`config.mk`:
```
export PLATFORM = asap7
export DESIGN_NAME = alu_issue_stage
export DESIGN_NICKNAME = d
export VERILOG_FILES = /design/src/rtl/alu_pkg.sv /design/src/rtl/alu_ctrl_decode.sv /design/src/rtl/alu_issue_stage.sv
export SDC_FILE = /design/constraint.sdc
export NUM_CORES = 1
export LEC_CHECK = 0
export ABC_AREA = 1
export BUFFER_PORTS_ARGS = -buffer_cell BUFx2_ASAP7_75t_R
export CORE_MARGIN = 1.2
export CORE_UTILIZATION = 53
export CORNER = TC
export CTS_CLUSTER_SIZE = 20
export DETAILED_ROUTE_END_ITERATION = 12
export PLACE_DENSITY_LB_ADDON = 0.12
export REMOVE_ABC_BUFFERS = 1
export SETUP_SLACK_MARGIN = 20.0
export SYNTH_ARGS = -nofsm -noshare
export SYNTH_HDL_FRONTEND = slang
export SYNTH_HIERARCHICAL = 1
export SYNTH_MINIMUM_KEEP_SIZE = 0
export SYNTH_SLANG_ARGS = --single-unit
```
`constraint.sdc`:
```
# times in ps, capacitances in fF
create_clock -name clk -period 317 [get_ports clk]
set_clock_uncertainty 15 [all_clocks]
set_input_delay 15.85 -clock clk [delete_from_list [all_inputs] [get_ports clk]]
set_output_delay 15.85 -clock clk [all_outputs]
set_load 5 [all_outputs]
```
`src/rtl/alu_pkg.sv`:
```
// alu_pkg: ALU opcode and RV32I funct3 encodings shared by the issue stage and ALU_unit.
`default_nettype none

package alu_pkg;

  typedef enum logic [3:0] {
    ALU_NOP  = 4'b0000,
    ALU_ADD  = 4'b0001,
    ALU_SUB  = 4'b0010,
    ALU_SLL  = 4'b0011,
    ALU_SLT  = 4'b0100,
    ALU_SLTU = 4'b0101,
    ALU_XOR  = 4'b0110,
    ALU_SRL  = 4'b0111,
    ALU_SRA  = 4'b1000,
    ALU_OR   = 4'b1001,
    ALU_AND  = 4'b1010
  } alu_op_e;

  localparam logic [2:0] F3_ADD  = 3'b000;
  localparam logic [2:0] F3_SLL  = 3'b001;
  localparam logic [2:0] F3_SLT  = 3'b010;
  localparam logic [2:0] F3_SLTU = 3'b011;
  localparam logic [2:0] F3_XOR  = 3'b100;
  localparam logic [2:0] F3_SR   = 3'b101;
  localparam logic [2:0] F3_OR   = 3'b110;
  localparam logic [2:0] F3_AND  = 3'b111;

endpackage

`default_nettype wire

```
`src/rtl/alu_ctrl_decode.sv`:
```
// alu_ctrl_decode: maps (is_imm, funct3, funct7[5]) to a 4-bit ALU opcode plus an illegal flag.
`default_nettype none

module alu_ctrl_decode
  import alu_pkg::*;
(
  input  logic       is_imm_i,
  input  logic [2:0] funct3_i,
  input  logic       funct7b5_i,
  output logic [3:0] ctrl_o,
  output logic       illegal_o
);

  logic [3:0] w_op;
  logic       w_bad;

  always_comb begin
    w_op  = ALU_NOP;
    w_bad = 1'b0;
    case (funct3_i)
      F3_ADD:  w_op = (!is_imm_i && funct7b5_i) ? ALU_SUB : ALU_ADD;
      F3_SLL: begin
        w_op  = ALU_SLL;
        w_bad = funct7b5_i;
      end
      F3_SLT: begin
        w_op  = ALU_SLT;
        w_bad = funct7b5_i && !is_imm_i;
      end
      F3_SLTU: begin
        w_op  = ALU_SLTU;
        w_bad = funct7b5_i && !is_imm_i;
      end
      F3_XOR: begin
        w_op  = ALU_XOR;
        w_bad = funct7b5_i && !is_imm_i;
      end
      F3_SR:   w_op = funct7b5_i ? ALU_SRA : ALU_SRL;
      F3_OR: begin
        w_op  = ALU_OR;
        w_bad = funct7b5_i && !is_imm_i;
      end
      F3_AND: begin
        w_op  = ALU_AND;
        w_bad = funct7b5_i && !is_imm_i;
      end
      default: begin
        w_op  = ALU_NOP;
        w_bad = 1'b1;
      end
    endcase
  end

  // An undecodable instruction must never reach the ALU as a real op.
  assign ctrl_o    = w_bad ? ALU_NOP : w_op;
  assign illegal_o = w_bad;

endmodule

`default_nettype wire

```
`src/rtl/alu_issue_stage.sv`:
```
// alu_issue_stage: RV32I ALU issue with RAW stall on S1, forwarding from S2, flush and illegal-op pulse.
`default_nettype none

module alu_issue_stage
  import alu_pkg::*;
#(
  parameter int XLEN = 32,
  parameter int RA_W = 5
) (
  input  logic            clk,
  input  logic            rst_n,
  input  logic            in_valid,
  output logic            in_ready,
  input  logic            in_is_imm,
  input  logic [2:0]      in_funct3,
  input  logic            in_funct7b5,
  input  logic [RA_W-1:0] in_rs1,
  input  logic [RA_W-1:0] in_rs2,
  input  logic [RA_W-1:0] in_rd,
  input  logic [XLEN-1:0] in_rs1_data,
  input  logic [XLEN-1:0] in_rs2_data,
  input  logic [XLEN-1:0] in_imm,
  input  logic            flush,
  input  logic [XLEN-1:0] alu_result,
  output logic [3:0]      ctrl_sig,
  output logic [XLEN-1:0] in1,
  output logic [XLEN-1:0] in2,
  output logic            wb_valid,
  output logic [RA_W-1:0] wb_rd,
  output logic            illegal_op
);

  logic [3:0]      w_dec_ctrl;
  logic            w_dec_illegal;

  logic [3:0]      ctrl_q, ctrl_d;
  logic [XLEN-1:0] in1_q, in1_d;
  logic [XLEN-1:0] in2_q, in2_d;
  logic            s1_valid_q, s1_valid_d;
  logic [RA_W-1:0] s1_rd_q, s1_rd_d;
  logic            s2_valid_q, s2_valid_d;
  logic [RA_W-1:0] s2_rd_q, s2_rd_d;
  logic            illegal_q, illegal_d;

  logic            w_stall;
  logic            w_accept;
  logic            w_fwd_rs1;
  logic            w_fwd_rs2;
  logic [XLEN-1:0] w_op1;
  logic [XLEN-1:0] w_op2;

  alu_ctrl_decode u_decode (
    .is_imm_i   (in_is_imm),
    .funct3_i   (in_funct3),
    .funct7b5_i (in_funct7b5),
    .ctrl_o     (w_dec_ctrl),
    .illegal_o  (w_dec_illegal)
  );

  // S1's result does not exist yet, so a consumer of it must wait one cycle.
  assign w_stall = in_valid && s1_valid_q && (s1_rd_q != '0) &&
                   ((s1_rd_q == in_rs1) || (!in_is_imm && (s1_rd_q == in_rs2)));

  assign in_ready = rst_n && !w_stall && !flush;
  assign w_accept = in_valid && in_ready;

  assign w_fwd_rs1 = s2_valid_q && (s2_rd_q != '0) && (s2_rd_q == in_rs1);
  assign w_fwd_rs2 = s2_valid_q && (s2_rd_q != '0) && (s2_rd_q == in_rs2) && !in_is_imm;

  assign w_op1 = w_fwd_rs1 ? alu_result : in_rs1_data;
  assign w_op2 = in_is_imm ? in_imm : (w_fwd_rs2 ? alu_result : in_rs2_data);

  always_comb begin
    ctrl_d     = ALU_NOP;
    in1_d      = in1_q;
    in2_d      = in2_q;
    s1_valid_d = 1'b0;
    s1_rd_d    = s1_rd_q;
    s2_valid_d = s1_valid_q;
    s2_rd_d    = s1_rd_q;
    illegal_d  = 1'b0;
    if (flush) begin
      s2_valid_d = 1'b0;
    end else if (w_accept) begin
      if (w_dec_illegal) begin
        illegal_d = 1'b1;
      end else begin
        ctrl_d     = w_dec_ctrl;
        in1_d      = w_op1;
        in2_d      = w_op2;
        s1_valid_d = 1'b1;
        s1_rd_d    = in_rd;
      end
    end
  end

  always_ff @(posedge clk) begin
    if (!rst_n) begin
      ctrl_q     <= ALU_NOP;
      in1_q      <= '0;
      in2_q      <= '0;
      s1_valid_q <= 1'b0;
      s1_rd_q    <= '0;
      s2_valid_q <= 1'b0;
      s2_rd_q    <= '0;
      illegal_q  <= 1'b0;
    end else begin
      ctrl_q     <= ctrl_d;
      in1_q      <= in1_d;
      in2_q      <= in2_d;
      s1_valid_q <= s1_valid_d;
      s1_rd_q    <= s1_rd_d;
      s2_valid_q <= s2_valid_d;
      s2_rd_q    <= s2_rd_d;
      illegal_q  <= illegal_d;
    end
  end

  assign ctrl_sig   = ctrl_q;
  assign in1        = in1_q;
  assign in2        = in2_q;
  assign wb_valid   = s2_valid_q;
  assign wb_rd      = s2_rd_q;
  assign illegal_op = illegal_q;

endmodule

`default_nettype wire

```
==> out/summary.txt, run 1 <==
CRITICAL PATH
----------------------------------------------------------------------------------------
Setup Crit Path Kind                                                          reg -> reg
Library cell contributing the largest single delay on the critical path         DFFHQNx1
R2R depth                                                                             10
Critical-path maximum fanout                                                          19
Worst Path Arrival                                                                359 ps
Critical Path Start Type                                                        register
CP Capture Type                                                                 register
Cells along the critical path                                               BUFx3 -> XOR2x2 -> NAND2x2 -> NOR3x1 -> BUFx10 -> AOI21x1 -> OAI21x1 -> NAND2x1 -> NAND2x2 -> AOI21x1
CP max stage delay                                                                 64 ps
Worst EP required                                                                 351 ps

CTS
----------------------------------------------------------------------------------------
TritonCTS clock tree                                                               built
Clk sink count                                                                        81
Depth of the CTS H-tree                                                                3
Clock buffers created by TritonCTS                                                     9
Clock Root Buffer                                                                  BUFx4
Clock latency of the later-clocked register in the worst-skew pair                 65 ps
Maximum buffer depth of the clock tree                                                 2
Register clock-pin slew on the reported worst setup and hold paths                 26 ps

PWR
----------------------------------------------------------------------------------------
Share of total power in combinational logic                                        34.8%
Static leakage                                                                    132 nW
Clock share of power                                                               26.1%
Sequential fraction of design power                                                39.1%
Net Sw Frac                                                                        31.9%
Pwr per Cell Area                                                           5870 nW/um^2
P_int                                                                         0.000550 W
Sw Pwr                                                                        0.000258 W
Worst ir drop on vdd                                                             2.82 mV

GRT
----------------------------------------------------------------------------------------
First-pass GRT wire length                                                       3.92 mm
Gr usage total                                                                     12.6%
Via count of the first global-routing pass                                         8,159
Leftover overflow at the end of global routing                                         0
Pin count of the biggest net entering global routing                                  75

TIMING
----------------------------------------------------------------------------------------
Max Slew Vio Count                                                                     0
Min cycle time layout                                                             326 ps
Worst slew slack as a fraction of its limit                                        33.6%
Achievable frequency                                                            3070 MHz
Number of failing hold endpoints at the final stage                                    0
Setup Viol. Count Final                                                               27
Final worst slack                                                               -8.58 ps
RSZ-0062 raised after global routing                                                true
Actual slew at the worst max-slew pin                                             213 ps
Portion of the clock cycle consumed by the worst path in the final layout           103%
Post-route setup TNS                                                            -68.5 ps

DRT
----------------------------------------------------------------------------------------
Total via count in the routed design                                               8,936
Post-route DRC                                                                         0
Detailed Routing Iterations Pass 1                                                     4
Antenna Nets Post-Route                                                                0
Routed WL                                                                        2.74 mm
Drt wl/cell                                                                      1.97 um
Drt initial violations                                                               130
Vias per Instance                                                                   6.44

FINAL LAYOUT
----------------------------------------------------------------------------------------
Core Util, Final                                                                   83.8%
Area Overhead vs Synth                                                             53.1%
Share of post-route cells with drive strength above 1                              49.5%
Diodes inserted                                                                        0
Final instance area                                                            138 sq um
Nets                                                                               1,442

MIN PATH
----------------------------------------------------------------------------------------
Worst hold path depth                                                                  7
Min-Delay Path Class                                                           in -> reg

SYNTH
----------------------------------------------------------------------------------------
Number of different library cells in the post-synthesis netlist                       24
Total of warnings raised by yosys                                                     33
Most instantiated flip-flop cell in the synthesis netlist                       DFFHQNx1
Synth Register Bits                                                                   81
Average cell area after synthesis                                            0.112 sq um
Fraction of registers with async set/reset                                            0%
Portion of the post-synthesis area used by sequential elements                     26.3%
Combined area of all synthesized cells                                        90.0 sq um
Syn Inst Count                                                                       805

FLOORPLAN
----------------------------------------------------------------------------------------
Floorplan die width                                                              15.4 um
Floorplan die area                                                             238 sq um
I/O pin total                                                                        228
Site row count                                                                        47
Initial cell density of the core                                                   54.7%
Core ar.                                                                       164 sq um
Vertical die dimension                                                           15.4 um

PLACEMENT
----------------------------------------------------------------------------------------
Input/output buffers                                                                 227
Post-detailed-placement half-perimeter wirelength                                1.56 mm
Global placer's final weighted congestion                                          0.564
Post-placement cell area                                                       107 sq um
Worst setup timing slack at the placement stage                                  5.45 ps

FLOW RUN
----------------------------------------------------------------------------------------
Max-cap check violation count                                                          0

RUN STATUS
----------------------------------------------------------------------------------------
Run status                                                                  finished with violations
Violations in the final reports                                             negative setup slack

registers in the layout, summed over array words and instances, names as in the netlist:
| register | flops |
|---|---|
| wb_rd | 5 |
| in1 | 32 |
| wb_valid | 1 |
| ctrl_sig | 4 |
| s1_rd_q | 5 |
| illegal_op | 1 |
| s1_valid_q | 1 |
| in2 | 32 |
cells in the final DEF, fill, tap and decap left out, types with 5 or more instances in the layout:
cell type and count:
AOI21x1 105, BUFx10 5, BUFx12f 14, BUFx2 471, BUFx3 17, BUFx4 10, BUFx4f 5, BUFx6f 17
DFFHQNx1 81, INVx1 152, NAND2x1 131, NAND2x2 50, NOR2x1 40, NOR2x2 12, OAI21x1 137, XNOR2x2 5
XOR2x2 16
synth_stat cells (2+ instances only):
library cell / count / share of area, %
INVx1: 153 / 7.4
BUFx2: 34 / 2.8
OAI21x1: 137 / 18
NOR2x2: 2 / 0.32
DFFHQNx1: 81 / 26
NOR3x1: 2 / 0.36
NOR2x1: 50 / 4.9
NAND2x1: 180 / 18
BUFx6f: 11 / 1.8
BUFx4f: 5 / 0.65
XOR2x2: 16 / 2.9
NAND3x1: 4 / 0.71
BUFx3: 5 / 0.49
AOI21x1: 105 / 14
AND2x2: 7 / 0.68
XNOR2x2: 5 / 0.89
routing by layer:
| metal | wire, um | vias up | GRT usage (%) |
|---|---|---|---|
| M7 | 0 | - | 0 |
| M6 | 0 | 0 | 0 |
| M5 | 161 | 0 | 4.33 |
| M4 | 323 | 160 | 4.09 |
| M3 | 1370 | 693 | 26.3 |
| M2 | 890 | 4654 | 26.1 |
| M1 | - | 3429 | - |
cell type report:
type	instances	area, sq um
clock buffers	15	1.88
fillers	678	26.7
inverters	155	6.88
multi-input cells	514	58.2
flip-flops and latches	81	23.6
well taps	94	2.74
repair buffers	529	44.4
path summary, 6_finish.rpt:
| path | to | slack, ps | from |
|---|---|---|---|
| worst max-delay path | in2[26] | -9 | wb_rd[3] |
| worst min-delay path | in2[9] | 3 | in_rs2_data[9] |
| worst max register to register | in2[26] | -9 | wb_rd[3] |
| worst min register to register | in2[12] | 48 | in2[12] |
power groups by stage:
stage | clock network (W) | registers [W] | logic, W
after floorplan | 0 | 0.000330 | 0.000136
after CTS | 0.000212 | 0.000317 | 0.000250
final | 0.000211 | 0.000317 | 0.000281
after global placement | 0 | 0.000330 | 0.000200
after global routing | 0.000222 | 0.000317 | 0.000292
after detailed placement | 0 | 0.000330 | 0.000200
worst max-delay path, delay by kind of cell, from the launching register on:
kind            cells  cell delay (ps)
buf+inv             2               62
compound gates      3               46
flops               1               64
xor+xnor            1               29
simple gates        4               78
kinds of logic after synthesis:
logic type | synth area share, %
buffers and inverters | 13.3
AND/OR/NAND/NOR | 25.3
XOR/XNOR | 3.74
flip-flops | 26.3
AO/OA/AOI/OAI | 31.4
timing repair:
action,in CTS,in global routing
pin swaps,7,21
cloned,8,13
gates resized for setup,46,85
setup endpoints to repair,74,74
hold endpoints to repair,72,21
hold buffers,225,20
setup buffers,8,9
through the flow:
stage               hold WS, ps  cells  power, W
detailed placement         29.3   1090  0.000530
floorplan                  4.14    750  0.000465
CTS                       -10.1   1346  0.000778
global route               1.61   1388  0.000831
finish                     3.05   1388  0.000809
global placement           28.6   1090  0.000529
Note: power is estimated with default switching activity, not from simulation.
==> inputs of run 2 (changes only) <==
Settings changed: ABC_AREA 1 to not set, ABC_CLOCK_PERIOD_IN_PS set to 317, CORE_UTILIZATION 53 to 50.
==> run 2 against run 1 <==
- the run still ends with negative setup slack unresolved
- core utilization is 4.0 points lower
- non-clock buffer count is 43 lower
- area after synthesis is 26% lower
- setup slack worse by 12 ps
- global-route usage is 0.55 points higher
- largest cell class is now buffers
==> out/summary.txt, run 2 <==
RUN STATUS
----------------------------------------------------------------------------------------
Run status                                                                  finished with violations
Violations in the final reports                                             negative setup slack

CTS
----------------------------------------------------------------------------------------
Register clock-pin slew on the reported worst setup and hold paths                 23 ps
Maximum buffer depth of the clock tree                                                 2
Clock latency of the later-clocked register in the worst-skew pair                 63 ps
Clk sink count                                                                        81
Depth of the CTS H-tree                                                                3
Clock buffers created by TritonCTS                                                     9
TritonCTS clock tree                                                               built
Clock Root Buffer                                                                  BUFx4

CRITICAL PATH
----------------------------------------------------------------------------------------
Critical Path Start Type                                                        register
Largest delay share family, worst path                                      compound AO/OA/AOI/OAI gates
RR Startpoint                                                                 s1_rd_q[4]
Library cell contributing the largest single delay on the critical path         DFFHQNx1
CP Capture Type                                                                 register
R2R depth                                                                              8
Logic depth of the worst path, buffers included                                        8
Critical-path maximum fanout                                                          23
Setup Crit Path Kind                                                          reg -> reg
Worst EP required                                                                 360 ps
Crit. Startpoint                                                              s1_rd_q[4]
CP max stage delay                                                                 67 ps
Cells along the critical path                                               XNOR2x2 -> OR5x1 -> OA21x2 -> OAI21x1 -> INVx2 -> BUFx6f -> OA211x2 -> AO32x1
CP bufs+invs                                                                           2
Worst Path Arrival                                                                381 ps

PLACEMENT
----------------------------------------------------------------------------------------
Post-detailed-placement half-perimeter wirelength                                1.48 mm
Input/output buffers                                                                 227
Worst setup timing slack at the placement stage                                 -10.1 ps
Post-placement cell area                                                      84.9 sq um
Global placer's final weighted congestion                                          0.569

DRT
----------------------------------------------------------------------------------------
Post-route DRC                                                                         0
Drt initial violations                                                               220
Antenna Nets Post-Route                                                                0
Total via count in the routed design                                               7,558
Drt wl/cell                                                                      2.10 um
Routed WL                                                                        2.28 mm
Detailed Routing Iterations Pass 1                                                     4
Vias per Instance                                                                   6.96

SYNTH
----------------------------------------------------------------------------------------
Total of warnings raised by yosys                                                     33
Synth Register Bits                                                                   81
Top post-synthesis cells by area                                            DFFHQNx1 35%, AO21x1 9.4%, AND3x1 8.9%
Most common cell in the netlist                                                    INVx1
Average cell area after synthesis                                            0.120 sq um
Fraction of registers with async set/reset                                            0%
Syn Inst Count                                                                       559
Number of different library cells in the post-synthesis netlist                       32
Portion of the post-synthesis area used by sequential elements                     35.3%
Most instantiated flip-flop cell in the synthesis netlist                       DFFHQNx1
Cell type contributing the most total cell area after synthesis                 DFFHQNx1
Combined area of all synthesized cells                                        66.9 sq um
Leading post-synthesis cells by instance count                              87 x INVx1, 81 x DFFHQNx1, 72 x AO21x1
Post-synth top area share                                                          35.3%

TIMING
----------------------------------------------------------------------------------------
Post-route setup TNS                                                             -789 ps
RSZ-0062 raised after global routing                                                true
Actual slew at the worst max-slew pin                                             141 ps
Portion of the clock cycle consumed by the worst path in the final layout           106%
Max Slew Vio Count                                                                     0
Final worst slack                                                               -20.5 ps
Number of failing hold endpoints at the final stage                                    0
Worst slew slack as a fraction of its limit                                        55.9%
Setup Viol. Count Final                                                               55
Achievable frequency                                                            2960 MHz
Min cycle time layout                                                             338 ps

GRT
----------------------------------------------------------------------------------------
Via count of the first global-routing pass                                         6,984
First-pass GRT wire length                                                       3.29 mm
Pin count of the biggest net entering global routing                                  62
Gr usage total                                                                     13.1%
Leftover overflow at the end of global routing                                         0

FLOORPLAN
----------------------------------------------------------------------------------------
Vertical die dimension                                                           14.0 um
Initial cell density of the core                                                   51.3%
Floorplan die area                                                             195 sq um
Site row count                                                                        42
Core ar.                                                                       130 sq um
I/O pin total                                                                        228
Floorplan die width                                                              14.0 um

FINAL LAYOUT
----------------------------------------------------------------------------------------
Diodes inserted                                                                        0
Core Util, Final                                                                   79.8%
Nets                                                                               1,153
Final instance area                                                            104 sq um
Most common cell after layout, fill and taps aside                                 BUFx2
Area Overhead vs Synth                                                             55.5%
Share of post-route cells with drive strength above 1                              60.1%
Most used cells in the layout excluding fill and tap cells                  445 x BUFx2, 87 x INVx1, 81 x DFFHQNx1, 72 x AO21x1, 68 x AND3x1

PWR
----------------------------------------------------------------------------------------
Total power of the final layout                                               0.000702 W
Net Sw Frac                                                                        27.5%
Sw Pwr                                                                        0.000193 W
Clock share of power                                                               24.4%
Static leakage                                                                    103 nW
Worst ir drop on vdd                                                             3.19 mV
P_int                                                                         0.000509 W
Sequential fraction of design power                                                46.2%
Pwr per Cell Area                                                           6740 nW/um^2
Share of total power in combinational logic                                        29.4%

FLOW RUN
----------------------------------------------------------------------------------------
Max-cap check violation count                                                          0

MIN PATH
----------------------------------------------------------------------------------------
Min-Delay Path Class                                                           in -> reg
Worst hold path depth                                                                  5
Hold wc startpoint                                                             in_is_imm

run 2: cell count changes after synthesis, sizes merged, moves of 32 or more:
| cell | previous run | this run |
|---|---|---|
| NAND2 | 181 | 8 |
| OAI21 | 137 | 1 |
| AOI21 | 105 | 1 |
| AO21 | 0 | 72 |
| AND3 | 1 | 68 |
| INV | 155 | 90 |
| NOR2 | 52 | 2 |
| AND2 | 7 | 48 |
| OA211 | 0 | 35 |
| AO221 | 0 | 32 |
| AO32 | 0 | 32 |
run 2: repair_timing:
action,4_1_cts,5_1_grt
endpoints found under the setup margin,71,71
hold endpoints to repair,74,61
setup buffers,3,2
gates resized for setup,13,9
hold buffers,173,46
cloned,3,2
pin swaps,12,1
run 2: final timing paths:
kind / endpoint / slack, ps
min reg2reg: wb_valid / 49
max: in2[16] / -21
max reg2reg: in2[16] / -21
min: illegal_op / 2
run 2: layer usage:
layer	wire length, um	global-route usage (%)
M5	173	6.68
M7	0	0
M6	0	0
M3	1090	26.5
M2	669	25.9
M4	346	5.09
run 2: logic make-up (layout without fill, tap and decap cells):
| family | count (synthesis) | count (layout) | synth area share [%] |
|---|---|---|---|
| xor gates and xnor gates | 18 | 18 | 4.42 |
| DFF | 81 | 81 | 35.3 |
| and+or+nand+nor | 135 | 135 | 17.9 |
| AOI/OAI and AO/OA | 180 | 180 | 29.9 |
| buffers and inverters | 145 | 588 | 12.5 |
run 2: cell type report:
type,count,area (sq um)
Timing Repair Buffer,486,37.7
Multi-Input combinational cell,333,35.0
Fill cell,550,26.3
Sequential cell,81,23.6
Inverter,90,4.02
Tap cell,84,2.45
Clock buffer,12,1.36
run 2: power by group through the flow:
stage | registers, W | clock network (W) | logic (W)
3_3_place_gp | 0.000337 | 0 | 0.000151
4_1_cts | 0.000324 | 0.000172 | 0.000192
3_5_place_dp | 0.000337 | 0 | 0.000152
6_report | 0.000324 | 0.000171 | 0.000207
2_1_floorplan | 0.000337 | 0 | 0.0000808
5_1_grt | 0.000325 | 0.000179 | 0.000214
run 2: worst reg2reg max path: cells and delay by family (launching register included):
kind	cells	stage delay, ps
buffers and inverters	2	40
XOR/XNOR	1	42
flip-flops	1	67
AO/OA/AOI/OAI	4	127
AND/OR/NAND/NOR	1	42
run 2: metrics by stage:
stage,std cells,hold WS [ps]
floorplan,504,3.41
global placement,845,25.4
detailed placement,845,25.7
CTS,1036,-15.1
global route,1086,0.274
finish,1086,2.36
